===== src/rtl/riscv_fetch_pkg.sv =====
// rtl/riscv_fetch_pkg.sv - shared types and constants for the instruction fetch stage
package riscv_fetch_pkg;

  localparam int XLEN = 32;
  localparam logic [XLEN-1:0] INSTR_NOP = 32'h0000_0013;

  typedef enum logic [0:0] {
    RUN   = 1'b0,
    FLUSH = 1'b1
  } fetch_state_e;

  typedef struct packed {
    logic [XLEN-1:0] instr;
    logic [XLEN-1:0] pc;
  } fetch_entry_t;

  function automatic logic [XLEN-1:0] pc_plus4(input logic [XLEN-1:0] pc);
    return pc + 32'd4;
  endfunction

endpackage


===== src/rtl/fetch_fifo.sv =====
// rtl/fetch_fifo.sv - in-order instruction buffer between fetch and decode
// Head is read from registered storage, so a push is visible one cycle later.
module fetch_fifo
  import riscv_fetch_pkg::*;
#(
  parameter int DEPTH = 2,
  localparam int AW = $clog2(DEPTH),
  localparam int CW = AW + 1
) (
  input  logic         clk,
  input  logic         rst_n,
  input  logic         clear_i,
  input  logic         push_i,
  input  fetch_entry_t push_data_i,
  input  logic         pop_i,
  output fetch_entry_t head_o,
  output logic [CW-1:0] count_o
);

  fetch_entry_t  mem_q [DEPTH];
  logic [AW-1:0] rd_q, wr_q;
  logic [CW-1:0] cnt_q;
  logic          do_pop, do_push;

  assign do_pop  = pop_i && (cnt_q != '0);
  assign do_push = push_i && ((cnt_q != CW'(DEPTH)) || do_pop);

  always_ff @(posedge clk or negedge rst_n) begin
    if (!rst_n) begin
      rd_q  <= '0;
      wr_q  <= '0;
      cnt_q <= '0;
      for (int i = 0; i < DEPTH; i++) begin
        mem_q[i] <= '{instr: INSTR_NOP, pc: '0};
      end
    end else if (clear_i) begin
      rd_q  <= '0;
      wr_q  <= '0;
      cnt_q <= '0;
    end else begin
      if (do_push) begin
        mem_q[wr_q] <= push_data_i;
        wr_q        <= wr_q + 1'b1;
      end
      if (do_pop) begin
        rd_q <= rd_q + 1'b1;
      end
      cnt_q <= cnt_q + CW'(do_push) - CW'(do_pop);
    end
  end

  assign head_o  = mem_q[rd_q];
  assign count_o = cnt_q;

endmodule


===== src/rtl/instr_fetch_unit.sv =====
// rtl/instr_fetch_unit.sv - PC, credit-limited imem requests, redirect flush
// Optional FETCH_MISALIGN_CHECK_EN: misaligned redirects raise fetch_fault and halt fetch.
module instr_fetch_unit
  import riscv_fetch_pkg::*;
#(
  parameter logic [XLEN-1:0] RESET_PC   = 32'h0000_0000,
  parameter int              FIFO_DEPTH = 2
) (
  input  logic            clk,
  input  logic            rst_n,
  output logic            imem_req_valid,
  input  logic            imem_req_ready,
  output logic [XLEN-1:0] imem_req_addr,
  input  logic            imem_rsp_valid,
  input  logic [XLEN-1:0] imem_rsp_data,
  input  logic            redirect_valid,
  input  logic [XLEN-1:0] redirect_pc,
  output logic            instr_valid,
  input  logic            instr_ready,
  output logic [XLEN-1:0] instr,
  output logic [XLEN-1:0] instr_pc,
  output logic            fetch_fault
);

  localparam int AW = $clog2(FIFO_DEPTH);
  localparam int CW = AW + 1;
  localparam logic [CW:0] DEPTH_C = (CW + 1)'(FIFO_DEPTH);
  localparam logic [0:0] S_RUN   = 1'(RUN);
  localparam logic [0:0] S_FLUSH = 1'(FLUSH);

  logic [0:0]      state_q, state_d;
  logic [XLEN-1:0] pc_q, pc_d;
  logic [CW-1:0]   out_q, out_d;
  logic [CW-1:0]   drop_q, drop_d;
  logic            run_en_q;
  logic [XLEN-1:0] tag_q [FIFO_DEPTH];
  logic [AW-1:0]   tag_wr_q, tag_rd_q;

  logic [CW-1:0]   fifo_count;
  fetch_entry_t    head;
  fetch_entry_t    push_entry;
  logic [CW:0]     credit_used;
  logic            req_hs, pop, push;
  logic [XLEN-1:0] redir_pc;
  logic            fault_q;

`ifdef FETCH_MISALIGN_CHECK_EN
  logic fault_d;
  assign redir_pc = redirect_pc;
  always_comb begin
    fault_d = fault_q;
    if (redirect_valid) fault_d = (redirect_pc[1:0] != 2'b00);
  end
  always_ff @(posedge clk or negedge rst_n) begin
    if (!rst_n) fault_q <= 1'b0;
    else        fault_q <= fault_d;
  end
`else
  logic unused_redirect_lsbs;
  assign redir_pc             = {redirect_pc[XLEN-1:2], 2'b00};
  assign unused_redirect_lsbs = ^redirect_pc[1:0];
  assign fault_q              = 1'b0;
`endif
  assign fetch_fault = fault_q;

  // A head leaving this cycle frees its slot, which keeps back-to-back fetch at depth 2.
  assign pop         = instr_valid & instr_ready;
  assign credit_used = {1'b0, out_q} + {1'b0, fifo_count} - {{CW{1'b0}}, pop};
  assign imem_req_valid = run_en_q && (state_q == S_RUN) && !fault_q && (credit_used < DEPTH_C);
  assign imem_req_addr  = {pc_q[XLEN-1:2], 2'b00};
  assign req_hs         = imem_req_valid & imem_req_ready;
  assign push           = imem_rsp_valid && (state_q == S_RUN) && !redirect_valid;
  assign push_entry     = '{instr: imem_rsp_data, pc: tag_q[tag_rd_q]};

  always_comb begin
    pc_d    = pc_q;
    state_d = state_q;
    drop_d  = drop_q;
    out_d   = out_q + CW'(req_hs) - CW'(imem_rsp_valid);
    if (req_hs) pc_d = pc_plus4(pc_q);
    if (state_q == S_FLUSH && imem_rsp_valid) drop_d = drop_q - CW'(1);
    if (state_q == S_FLUSH && drop_d == '0) state_d = S_RUN;
    // Everything still in flight after this edge belongs to the wrong path.
    if (redirect_valid) begin
      pc_d    = redir_pc;
      drop_d  = out_d;
      state_d = (out_d != '0) ? S_FLUSH : S_RUN;
    end
  end

  always_ff @(posedge clk or negedge rst_n) begin
    if (!rst_n) begin
      state_q  <= S_RUN;
      pc_q     <= RESET_PC;
      out_q    <= '0;
      drop_q   <= '0;
      run_en_q <= 1'b0;
      tag_wr_q <= '0;
      tag_rd_q <= '0;
    end else begin
      state_q  <= state_d;
      pc_q     <= pc_d;
      out_q    <= out_d;
      drop_q   <= drop_d;
      run_en_q <= 1'b1;
      if (req_hs)         tag_wr_q <= tag_wr_q + 1'b1;
      if (imem_rsp_valid) tag_rd_q <= tag_rd_q + 1'b1;
    end
  end

  always_ff @(posedge clk) begin
    if (req_hs) tag_q[tag_wr_q] <= pc_q;
  end

  fetch_fifo #(.DEPTH(FIFO_DEPTH)) u_fifo (
    .clk         (clk),
    .rst_n       (rst_n),
    .clear_i     (redirect_valid),
    .push_i      (push),
    .push_data_i (push_entry),
    .pop_i       (pop),
    .head_o      (head),
    .count_o     (fifo_count)
  );

  assign instr_valid = (fifo_count != '0);
  assign instr       = head.instr;
  assign instr_pc    = head.pc;

endmodule


===== config.mk =====
export PLATFORM = ihp-sg13g2
export DESIGN_NAME = instr_fetch_unit
export DESIGN_NICKNAME = d
export VERILOG_FILES = /design/src/rtl/riscv_fetch_pkg.sv /design/src/rtl/fetch_fifo.sv /design/src/rtl/instr_fetch_unit.sv
export SDC_FILE = /design/constraint.sdc
export NUM_CORES = 1
export LEC_CHECK = 0
export ABC_CLOCK_PERIOD_IN_PS = 1500
export BUFFER_PORTS_ARGS = -buffer_cell sg13g2_buf_2
export CORE_MARGIN = 25
export CORE_UTILIZATION = 25
export CTS_CLUSTER_DIAMETER = 60
export DETAILED_ROUTE_END_ITERATION = 8
export PLACE_DENSITY = 0.43
export SETUP_SLACK_MARGIN = 0.02
export SLEW_MARGIN = 40
export SYNTH_ARGS = -nofsm -noshare
export SYNTH_HDL_FRONTEND = slang
export SYNTH_SLANG_ARGS = --single-unit

===== constraint.sdc =====
create_clock -name clk -period 1.5 [get_ports clk]
set_input_delay 0 -clock clk [delete_from_list [all_inputs] [get_ports clk]]
set_output_delay 0 -clock clk [all_outputs]
set_load 0.03 [all_outputs]

==> impl_results.md, run 1 <==
* Switch Pwr at about 5.5 mW
* Tightest Pin Transition at approximately 0.27 ns
* Metal3 Use GR at around 9%
* Switching Fraction at 22.3%
* Final #Nets at between 1k and 1.5k
* Slowest CP cell: dfrbpq_1
* Max-fanout violation count at 0
* GRT Max-Usage Layer: Metal2
* Setup_tns at 0 ns
* I/O Buffers at ~160
* Cell Rows at between 70 and 80
* Post-CTS Setup Repair Bufs at 0
* Grt ovf at 0
* Synthesized instance count at about 850
* GRT Metal2 Usage at between 10% and 20%
* FF+latch count, synth at about 230
* Via count at ~7.2k
* HP Class: input pin to async pin
* Metal4 usage at 0%
* Mapped cell area at 19300 um2
* Crit path DAT at between 1.5 and 2 ns
* Global placer's final weighted congestion at 0.505
* RSZ-0062 raised after global routing: no
* Power per cell area at 976 nW/um2
* Final setup vio count at 0
* Fmax at 740 MHz
* Relative max-transition margin at between 80% and 90%
* First-pass GRT wire length at 62600 um
* DP Area at approximately 22000 um2
* Data required, critical path at 1.70 ns
* CP Capture Type: flip-flop
* Worst clock skew at approximately 0.0092 ns
* Cell-internal power at about 19 mW
* Share of layout cells above drive strength 1 at between 20% and 30%
* Slew Viols, Final at 0
* Max_cap viols at 0
* Worst Setup Path Type: flip-flop to flip-flop
* Antenna-violating nets left at 0
* Vias in the first global route at between 8k and 9k
* Distinct cells, synth at 33
* Post-route DRC violation count at 0
* Die width at about 330 um
* Initial antenna violation count at 0
* Worst-skew pair later-pin latency at 0.32 ns
* Leak at around 3400 nW
* CTS tree: done
* Final instance area at approximately 25000 um2
* Tcrit/Tclk final at around 90%
* Routed Wire Length at 41900 um
* Die area at between 100000 and 150000 um2
* CTS Sinks at 226
* P&R area growth vs syn at 30.5%
* Ranking of synthesized cells by area: dfrbpq_1 (57%), mux2_1 (25%), o21ai_1 (2.0%)
* DRT iter0 DRCs at approximately 190
* Sequential share of the synthesized area at between 50% and 60%
* Final Hold Violating Endpoints at 0
* Initial core utilization at 25.2%
* Minimum clock period after layout at between 1 and 1.5 ns
* Leading cell type in the layout, fill and taps excluded: mux2_1
* Ys flop type: dfrbpq_1
* Die Y at ~330 um
* Share of the synthesized area in the top cell type at 57.4%
* Comb pwr share at about 22%
* Clock Pin Slew Worst Setup and Hold Paths at 0.02 ns
* Register area at between 10000 and 15000 um2
* I/O pin count at roughly 170
* TritonCTS Buffers at 46
* Max incr delay on CP at 0.21 ns
* Startpoint types: flip-flop
* CORE AREA at approximately 76000 um2
* Outcome: completed
* CTS Root Cell: buf_8
* # H-tree levels at 3
* Synth area leader: dfrbpq_1
* Clock Path Buffers at 3
* Final Power at 24.6 mW
* Largest net degree at the start of global routing at 9
* Syn Area/Cell at 22.7 um2
* Area occupied by multi-input gates at about 7400 um2
* Synth Warn # at 1
* CP Cell Sequence: nor2_1 -> and3_2 -> nand4_1 -> buf_4 -> buf_1 -> or4_1 -> nand3_1
* Drt wl/cell at approximately 33 um
* CP max FO at 8
* DP Wirelength at between 30000 and 40000 um
* Tap cells at 0
* Via/cell ratio at around 5.7
* Worst Path Buf+Inv at 2
* Fillcell total at between 4k and 5k
* GRT Total Usage at between 5 and 6%
* Crit path max-delay family: simple AND/OR/NAND/NOR gates
* Peak VDD IR at 14400 uV
* Flop pwr share at approximately 50%
* Commonest cells after routing, fill and taps aside: mux2_1 (264), dfrbpq_1 (225), buf_2 (184), buf_1 (95), dlygate4sd3_1 (68)
* DRT Pass-1 Iters at 4
* Antenna cell count at 0
* Clock Power Share at between 20% and 30%
registers in the layout (all words and copies together) (netlist names):
name	flops
u_fifo.mem_q	124
tag_q	60
pc_q	30
drop_q	2
out_q	2
u_fifo.count_o	2
run_en_q	1
state_q	1
tag_rd_q	1
tag_wr_q	1
u_fifo.rd_q	1
u_fifo.wr_q	1
Yosys cell counts (all sizes together), types with 4 or more instances:
library cell	count
xnor2	9
and3	5
a21oi	9
xor2	7
a22oi	8
nor3	6
nor2b	21
and4	6
or4	15
mux2	264
nor2	16
nand2	51
nor4	7
buf	77
dfrbpq	226
nand4	12
o21ai	43
inv	10
nand3	40
a21o	4
cells by family after synthesis:
kind of cell,synth area share [%]
muxes,24.8
other,0.0753
AOI/OAI and AO/OA,3.24
DFF,57.4
xor gates and xnor gates,1.20
and+or+nand+nor,9.21
buffers and inverters,4.01
power groups by stage:
stage               Clock, mW  Combinational (mW)  Sequential (mW)
floorplan                   0                3.69             12.1
global placement            0                5.36             12.4
detailed placement          0                5.37             12.4
CTS                      7.12                5.51             12.3
global route             7.37                5.88             12.5
finish                   7.01                5.29             12.3
routing by layer:
layer	wire, um	vias up
Metal5	0	-
Metal4	163	0
Metal3	20300	32
Metal2	21400	3254
Metal1	-	3951
worst paths after layout:
check / start / to / slack [ns] / cells after the start
min in group clk: imem_req_ready / pc_q[7] / 0.08 / 5
worst max register to register: state_q / pc_q[18] / 0.15 / 7
worst min-delay path: rst_n / u_fifo.mem_q[37] / 0.04 / 1
max in group asynchronous: rst_n / u_fifo.mem_q[57] / 0.98 / 4
worst min register to register: u_fifo.mem_q[32] / u_fifo.mem_q[32] / 0.28 / 2
worst max-delay path: state_q / pc_q[18] / 0.15 / 7
through the flow:
stage / cells / utilization (%) / setup slack [ns] / hold WS, ns
CTS: 1270 / 32.9 / 0.100 / 0.0364
floorplan: 912 / - / 0.0930 / 0.0813
detailed placement: 1129 / 28.3 / 0.126 / 0.165
finish: 1270 / 32.9 / 0.148 / 0.0373
global route: 1270 / 32.9 / 0.0267 / 0.0298
global placement: 1129 / 28.3 / 0.109 / 0.160
timing repair:
| action | CTS | global route |
|---|---|---|
| hold buffers | 68 | 0 |
| setup endpoints to repair | 18 | 11 |
| resized for setup | 2 | 2 |
| pin swaps | 0 | 1 |
| endpoints found under the hold margin | 98 | 0 |
cell type report:
type                            count  share of cell area [%]
Inverter                           10                   0.216
Multi-Input combinational cell    533                    29.5
Sequential cell                   226                    44.0
Clock inverter                     18                   0.512
Clock buffer                       55                    8.97
Tie cell                           66                    1.90
Timing Repair Buffer              362                    14.9
worst reg2reg max path, stage delays in order, from the launching register on:
cell      delay [ns]
dfrbpq_1        0.21
nor2_1          0.14
and3_2          0.21
nand4_1         0.13
buf_4           0.14
buf_1           0.15
or4_1           0.21
nand3_1         0.05
Note: power is estimated with default switching activity, not from simulation.
==> run 2, diff against run 1 <==
- GPL_TIMING_DRIVEN: unset -> 0
==> run 2 against run 1 <==
Power increased by 2.7%. Via count grew 6.0%. Critical path depth up 2. Count of clock-buffer cells in the layout rose by 5. Cell count rose by 3.0%. Non-clock buffer count grew 37. Utilization up 1.2 points. Die area stayed put. Sequential power about the same. Critical path type unchanged. Largest power group unchanged.
==> impl_results.md, run 2 (same netlist as run 1, synthesis figures left out) <==
* Commonest cells after routing, fill and taps aside: mux2_1 (264), dfrbpq_1 (218), buf_2 (188), buf_1 (103), dlygate4sd3_1 (64)
* Tap cells at 0
* Finished Layout Cells at roughly 1.3k
* Switch Pwr at about 5.7 mW
* Flop pwr share at between 40 and 50%
* CTS Root Cell: buf_8
* Relative max-transition margin at 87.5%
* Antenna cell count at 0
* Clock Power Share at around 29%
* Max incr delay on CP at approximately 0.20 ns
* CTS tree: done
* DRT Pass-1 Iters at 4
* Worst clock skew at 0.0101 ns
* Cell-internal power at around 20 mW
* CP Cell Sequence: and4_1 -> and3_1 -> nand4_1 -> buf_2 -> buf_8 -> buf_16 -> buf_16 -> or4_1 -> nand3_1
* Tcrit/Tclk final at a little over nine tenths
* Worst Setup Path Type: flip-flop to flip-flop
* Minimum clock period after layout at around 1.4 ns
* Leading cell type in the layout, fill and taps excluded: mux2_1
* Slowest CP cell: dfrbpq_2
* Crit path DAT at approximately 1.6 ns
* Max-fanout violation count at 0
* Grt ovf at 0
* HP Class: input pin to flip-flop
* Clock Path Buffers at 3
* Drt wl/cell at 36.4 um
* Biggest register: u_fifo.mem_q
* Vias in the first global route at roughly 8.7k
* Placed cells at between 1k and 1.5k
* Final setup vio count at 0
* I/O pin count at ~170
* Worst-skew pair later-pin latency at between 0.3 and 0.4 ns
* TritonCTS Buffers at 47
* Outcome: completed
* P&R area growth vs syn at 35.3%
* Clock Pin Slew Worst Setup and Hold Paths at approximately 0.03 ns
* R2R Setup Slk at between 0.06 and 0.07 ns
* Cell Rows at 73
* Power per cell area at 967 nW/um2
* Initial antenna violation count at 0
* CORE AREA at between 70000 and 80000 um2
* Share of layout cells above drive strength 1 at about 24%
* Peak VDD IR at between 20000 and 30000 uV
* Routed Wire Length at between 40000 and 50000 um
* Area occupied by multi-input gates at about 7400 um2
* Antenna-violating nets left at 0
* Fillcell total at slightly below 5k
* Tightest Pin Transition at about 0.31 ns
* First-pass GRT wire length at between 60000 and 70000 um
* GRT Total Usage at 5.77%
* Startpoint types: flip-flop
* # H-tree levels at 3
* Initial core utilization at between 20 and 30%
* CP max FO at 8
* Switching Fraction at roughly 22%
* Global placer's final weighted congestion at 0.510
* DP Area at around 22000 um2
* Final #Nets at about 1.4k
* CP most frequent cell: buf_16
* CP Capture Type: flip-flop
* Via/cell ratio at roughly 5.9
* Via count at roughly 7.7k
* Fin util at ~34%
* Biggest regs: u_fifo.mem_q (124), tag_q (60), pc_q (30)
* Setup WS pre-CTS at -0.437 ns
* Data required, critical path at about 1.7 ns
* CTS Sinks at 226
* Final Hold Violating Endpoints at 0
* Leak at 3360 nW
* Largest register FFs at about 120
* Slew Viols, Final at 0
* Fmax at approximately 700 MHz
* Largest net degree at the start of global routing at 9
* Setup ws final at between 0.06 and 0.07 ns
* Register area at roughly 11000 um2
* Die width at between 300 and 400 um
* Max_cap viols at 0
* RSZ-0062 raised after global routing: yes
* DP Wirelength at between 30000 and 40000 um
* DRT iter0 DRCs at approximately 270
* Comb pwr share at 21.9%
* Final instance area at 26100 um2
* I/O Buffers at between 150 and 200
* Hold_ws at between 0.08 and 0.09 ns
* Die area at approximately 110000 um2
* Die Y at approximately 330 um
* Post-route DRC violation count at 0
## run 2: changes by cell type in the layout (fill, tap and decap cells not counted), moves of 7 or more
| cell | before | now |
|---|---|---|
| buf_8 | 17 | 34 |
| buf_4 | 9 | 18 |
| buf_1 | 95 | 103 |
| buf_16 | 44 | 52 |
| dfrbpq_1 | 225 | 218 |
| dfrbpq_2 | 1 | 8 |
## run 2: area by class of cell
type,instances,share of cell area [%]
clock buffers,60,9.26
tie cells,66,1.84
flip-flops and latches,226,42.5
repair buffers,324,14.0
plain buffers,75,3.26
inverters,10,0.223
clock inverters,14,0.396
multi-input cells,533,28.5
## run 2: what timing repair did
action	in CTS	in global routing
setup buffers	11	15
pin swaps	16	27
endpoints found under the hold margin	99	0
hold buffers	64	0
setup endpoints to repair	191	185
resized for setup	81	30
## run 2: worst paths after layout
kind	startpoint	to	cells after the start
worst min-delay path	redirect_valid	u_fifo.count_o[0]	5
min in group asynchronous	rst_n	u_fifo.mem_q[52]	3
max in group asynchronous	rst_n	u_fifo.mem_q[26]	5
worst max-delay path	pc_q[4]	pc_q[13]	9
worst max register to register	pc_q[4]	pc_q[13]	9
worst min register to register	u_fifo.mem_q[100]	u_fifo.mem_q[100]	2
## run 2: worst max-delay path: cells and delay by family (launching register included)
family	cells	cell delay, ns
AND/OR/NAND/NOR	5	0.72
buffers and inverters	4	0.39
flip-flops	1	0.20
## run 2: through the flow
| stage | total power, mW | setup TNS (ns) |
|---|---|---|
| after floorplan | 15.8 | 0 |
| after global placement | 17.7 | -166.63 |
| after detailed placement | 17.8 | -38.39 |
| after CTS | 25.5 | 0 |
| after global routing | 26.4 | -0.184 |
| final | 25.2 | 0 |
## run 2: power groups by stage
stage	sequential (mW)	combinational [mW]	clock [mW]
after floorplan	12.1	3.69	0
after global placement	12.4	5.33	0
after detailed placement	12.4	5.44	0
after CTS	12.3	5.67	7.52
after global routing	12.5	6.09	7.79
final	12.3	5.53	7.41
## run 2: routing by layer
layer,vias up,routed length [um],global-route usage [%]
Metal5,-,0,0
Metal2,3549,24100,13.6
Metal1,4040,-,-
Metal3,85,22600,9.86
Metal4,0,932,0
==> run 3, diff against run 2 <==
- ABC_CLOCK_PERIOD_IN_PS: 1500 -> 1700
- clock period: 1.5 -> 1.7 ns (I/O delays scaled with it)
==> run 3 against run 2 <==
Cell count fell by 1.7%. Sequential power fell by 12%. Maximum frequency fell by 9.2%. Largest cell class unchanged. Sequential share of layout area rose by 0.96 points. Clock power fell by 12%. Count of clock-buffer cells in the layout did not move. Worst setup slack improved by 0.054 ns. Worst hold slack improved by 0.00071 ns. Clock skew barely moved. Highest routed layer unchanged.
==> impl_results.md, run 3 (same netlist as run 1, synthesis figures left out) <==
* Final Hold Violating Endpoints at 0
* Die Y at 328 um
* CTS Sinks at 226
* Leading cell type in the layout, fill and taps excluded: mux2_1
* DRT Pass-1 Iters at 4
* Via/cell ratio at about 5.9
* Relative max-transition margin at a little under 90%
* Max_cap viols at 0
* Flop pwr share at 48.8%
* Finished Layout Cells at about 1.3k
* Clock Power Share at between 20 and 30%
* Power per cell area at about 870 nW/um2
* Worst Setup Path Type: flip-flop to flip-flop
* Via count at ~7.6k
* Fin util at around 33%
* Worst clock skew at 0.0104 ns
* Routed Wire Length at roughly 47000 um
* Global placer's final weighted congestion at 0.510
* Final setup vio count at 0
* DP Wirelength at between 30000 and 40000 um
* Area occupied by multi-input gates at roughly 7400 um2
* CTS Root Cell: buf_8
* Vias in the first global route at 8656
* Drt wl/cell at about 37 um
* P&R area growth vs syn at 32.2%
* GRT Total Usage at under 10%
* Startpoint types: flip-flop
* Placed cells at 1146
* Crit path DAT at between 1.5 and 2 ns
* Max incr delay on CP at ~0.22 ns
* Post-route DRC violation count at 0
* Switching Fraction at 22.5%
* Largest net degree at the start of global routing at 9
* Largest register FFs at between 100 and 150
* Tap cells at 0
* CTS tree: done
* Slowest CP cell: nand4_1
* Biggest register: u_fifo.mem_q
* Max-fanout violation count at 0
* RSZ-0062 raised after global routing: yes
* First-pass GRT wire length at a little under 70000 um
* Die width at ~330 um
* Clock Pin Slew Worst Setup and Hold Paths at 0.03 ns
* Grt ovf at 0
* Tightest Pin Transition at roughly 0.32 ns
* CORE AREA at around 76000 um2
* Final instance area at 25500 um2
* Final #Nets at between 1k and 1.5k
* Antenna cell count at 0
* DRT iter0 DRCs at between 200 and 300
* Minimum clock period after layout at ~1.6 ns
* Clock Path Buffers at 3
* Hold_ws at just over 0.08 ns
* Peak VDD IR at ~22000 uV
* Initial antenna violation count at 0
* Cell-internal power at 17.2 mW
* Share of layout cells above drive strength 1 at a little under a quarter
* Outcome: completed
* Fmax at between 600 and 700 MHz
* I/O pin count at 169
* TritonCTS Buffers at between 40 and 50
* Comb pwr share at 21.6%
* DP Area at roughly 22000 um2
* CP max FO at 8
* Worst-skew pair later-pin latency at between 0.3 and 0.4 ns
* Die area at ~110000 um2
* Initial core utilization at approximately 25%
* CP Capture Type: flip-flop
* Setup_tns at 0 ns
* Switch Pwr at roughly 5 mW
* Antenna-violating nets left at 0
* Fillcell total at about 4.8k
* I/O Buffers at 159
* HP Class: input pin to flip-flop
* Leak at approximately 3400 nW
* Biggest regs: u_fifo.mem_q (124), tag_q (60), pc_q (30)
* Commonest cells after routing, fill and taps aside: mux2_1 (264), dfrbpq_1 (224), buf_2 (196), buf_1 (90), dlygate4sd3_1 (64)
* Cell Rows at between 70 and 80
* Slew Viols, Final at 0
* Data required, critical path at approximately 1.9 ns
* Tcrit/Tclk final at 93.3%
* Register area at 11100 um2
* CP Cell Sequence: buf_8 -> and4_1 -> and3_1 -> nand4_1 -> buf_2 -> buf_4 -> buf_2 -> buf_4 -> or4_1 -> nand3_1
* # H-tree levels at 3
[run 3: cell count changes in the layout (fill, tap and decap cells not counted), sizes merged]
cell	delta
buf	-22
[run 3: path summary, 6_finish.rpt]
kind | cells past startpoint | startpoint | slack, ns | endpoint
max | 10 | pc_q[3] | 0.11 | pc_q[29]
min | 5 | redirect_valid | 0.08 | u_fifo.count_o[0]
max reg2reg | 10 | pc_q[3] | 0.11 | pc_q[29]
min reg2reg | 2 | u_fifo.mem_q[32] | 0.28 | u_fifo.mem_q[32]
max in group asynchronous | 5 | rst_n | 0.72 | u_fifo.mem_q[26]
min in group asynchronous | 3 | rst_n | 0.32 | u_fifo.mem_q[52]
[run 3: timing repair]
| item | in CTS | in global routing |
|---|---|---|
| setup buffers | 2 | 0 |
| endpoints found under the setup margin | 108 | 120 |
| pin swaps | 2 | 1 |
| gates cloned | 0 | 0 |
| hold endpoints to repair | 99 | 0 |
| hold buffers | 64 | 0 |
| resized for setup | 23 | 25 |
[run 3: area by class of cell]
type | count | area share [%]
clock inverter | 14 | 0.406
tie | 66 | 1.88
timing repair buffer | 300 | 12.5
buffer | 77 | 2.93
sequential | 226 | 43.4
clock buffer | 60 | 9.48
multi-input combinational | 533 | 29.2
inverter | 10 | 0.221
[run 3: per-layer routing]
metal   vias up  wire length, um  global-route usage, %
Metal5        -                0                      0
Metal4        0              346                      0
Metal3       54            22500                   9.81
Metal2     3580            24300                   13.4
Metal1     3989                -                      -
[run 3: power groups by stage]
stage	clock (mW)	combinational (mW)	sequential (mW)
global placement	0	4.71	10.9
global route	6.87	5.29	11.0
floorplan	0	3.26	10.7
CTS	6.63	4.93	10.9
finish	6.54	4.80	10.8
detailed placement	0	4.80	10.9
[run 3: through the flow]
stage | setup WS, ns | total power [mW]
after floorplan | 0.293 | 14.0
after global placement | -0.910 | 15.6
after detailed placement | -0.237 | 15.7
after CTS | 0.0232 | 22.4
after global routing | 0.00919 | 23.2
final | 0.115 | 22.2
[run 3: critical path, delay by kind of cell, from the launching register on]
family        cells  cell delay, ns
buf+inv           5            0.51
flops             1            0.19
simple gates      5            0.75
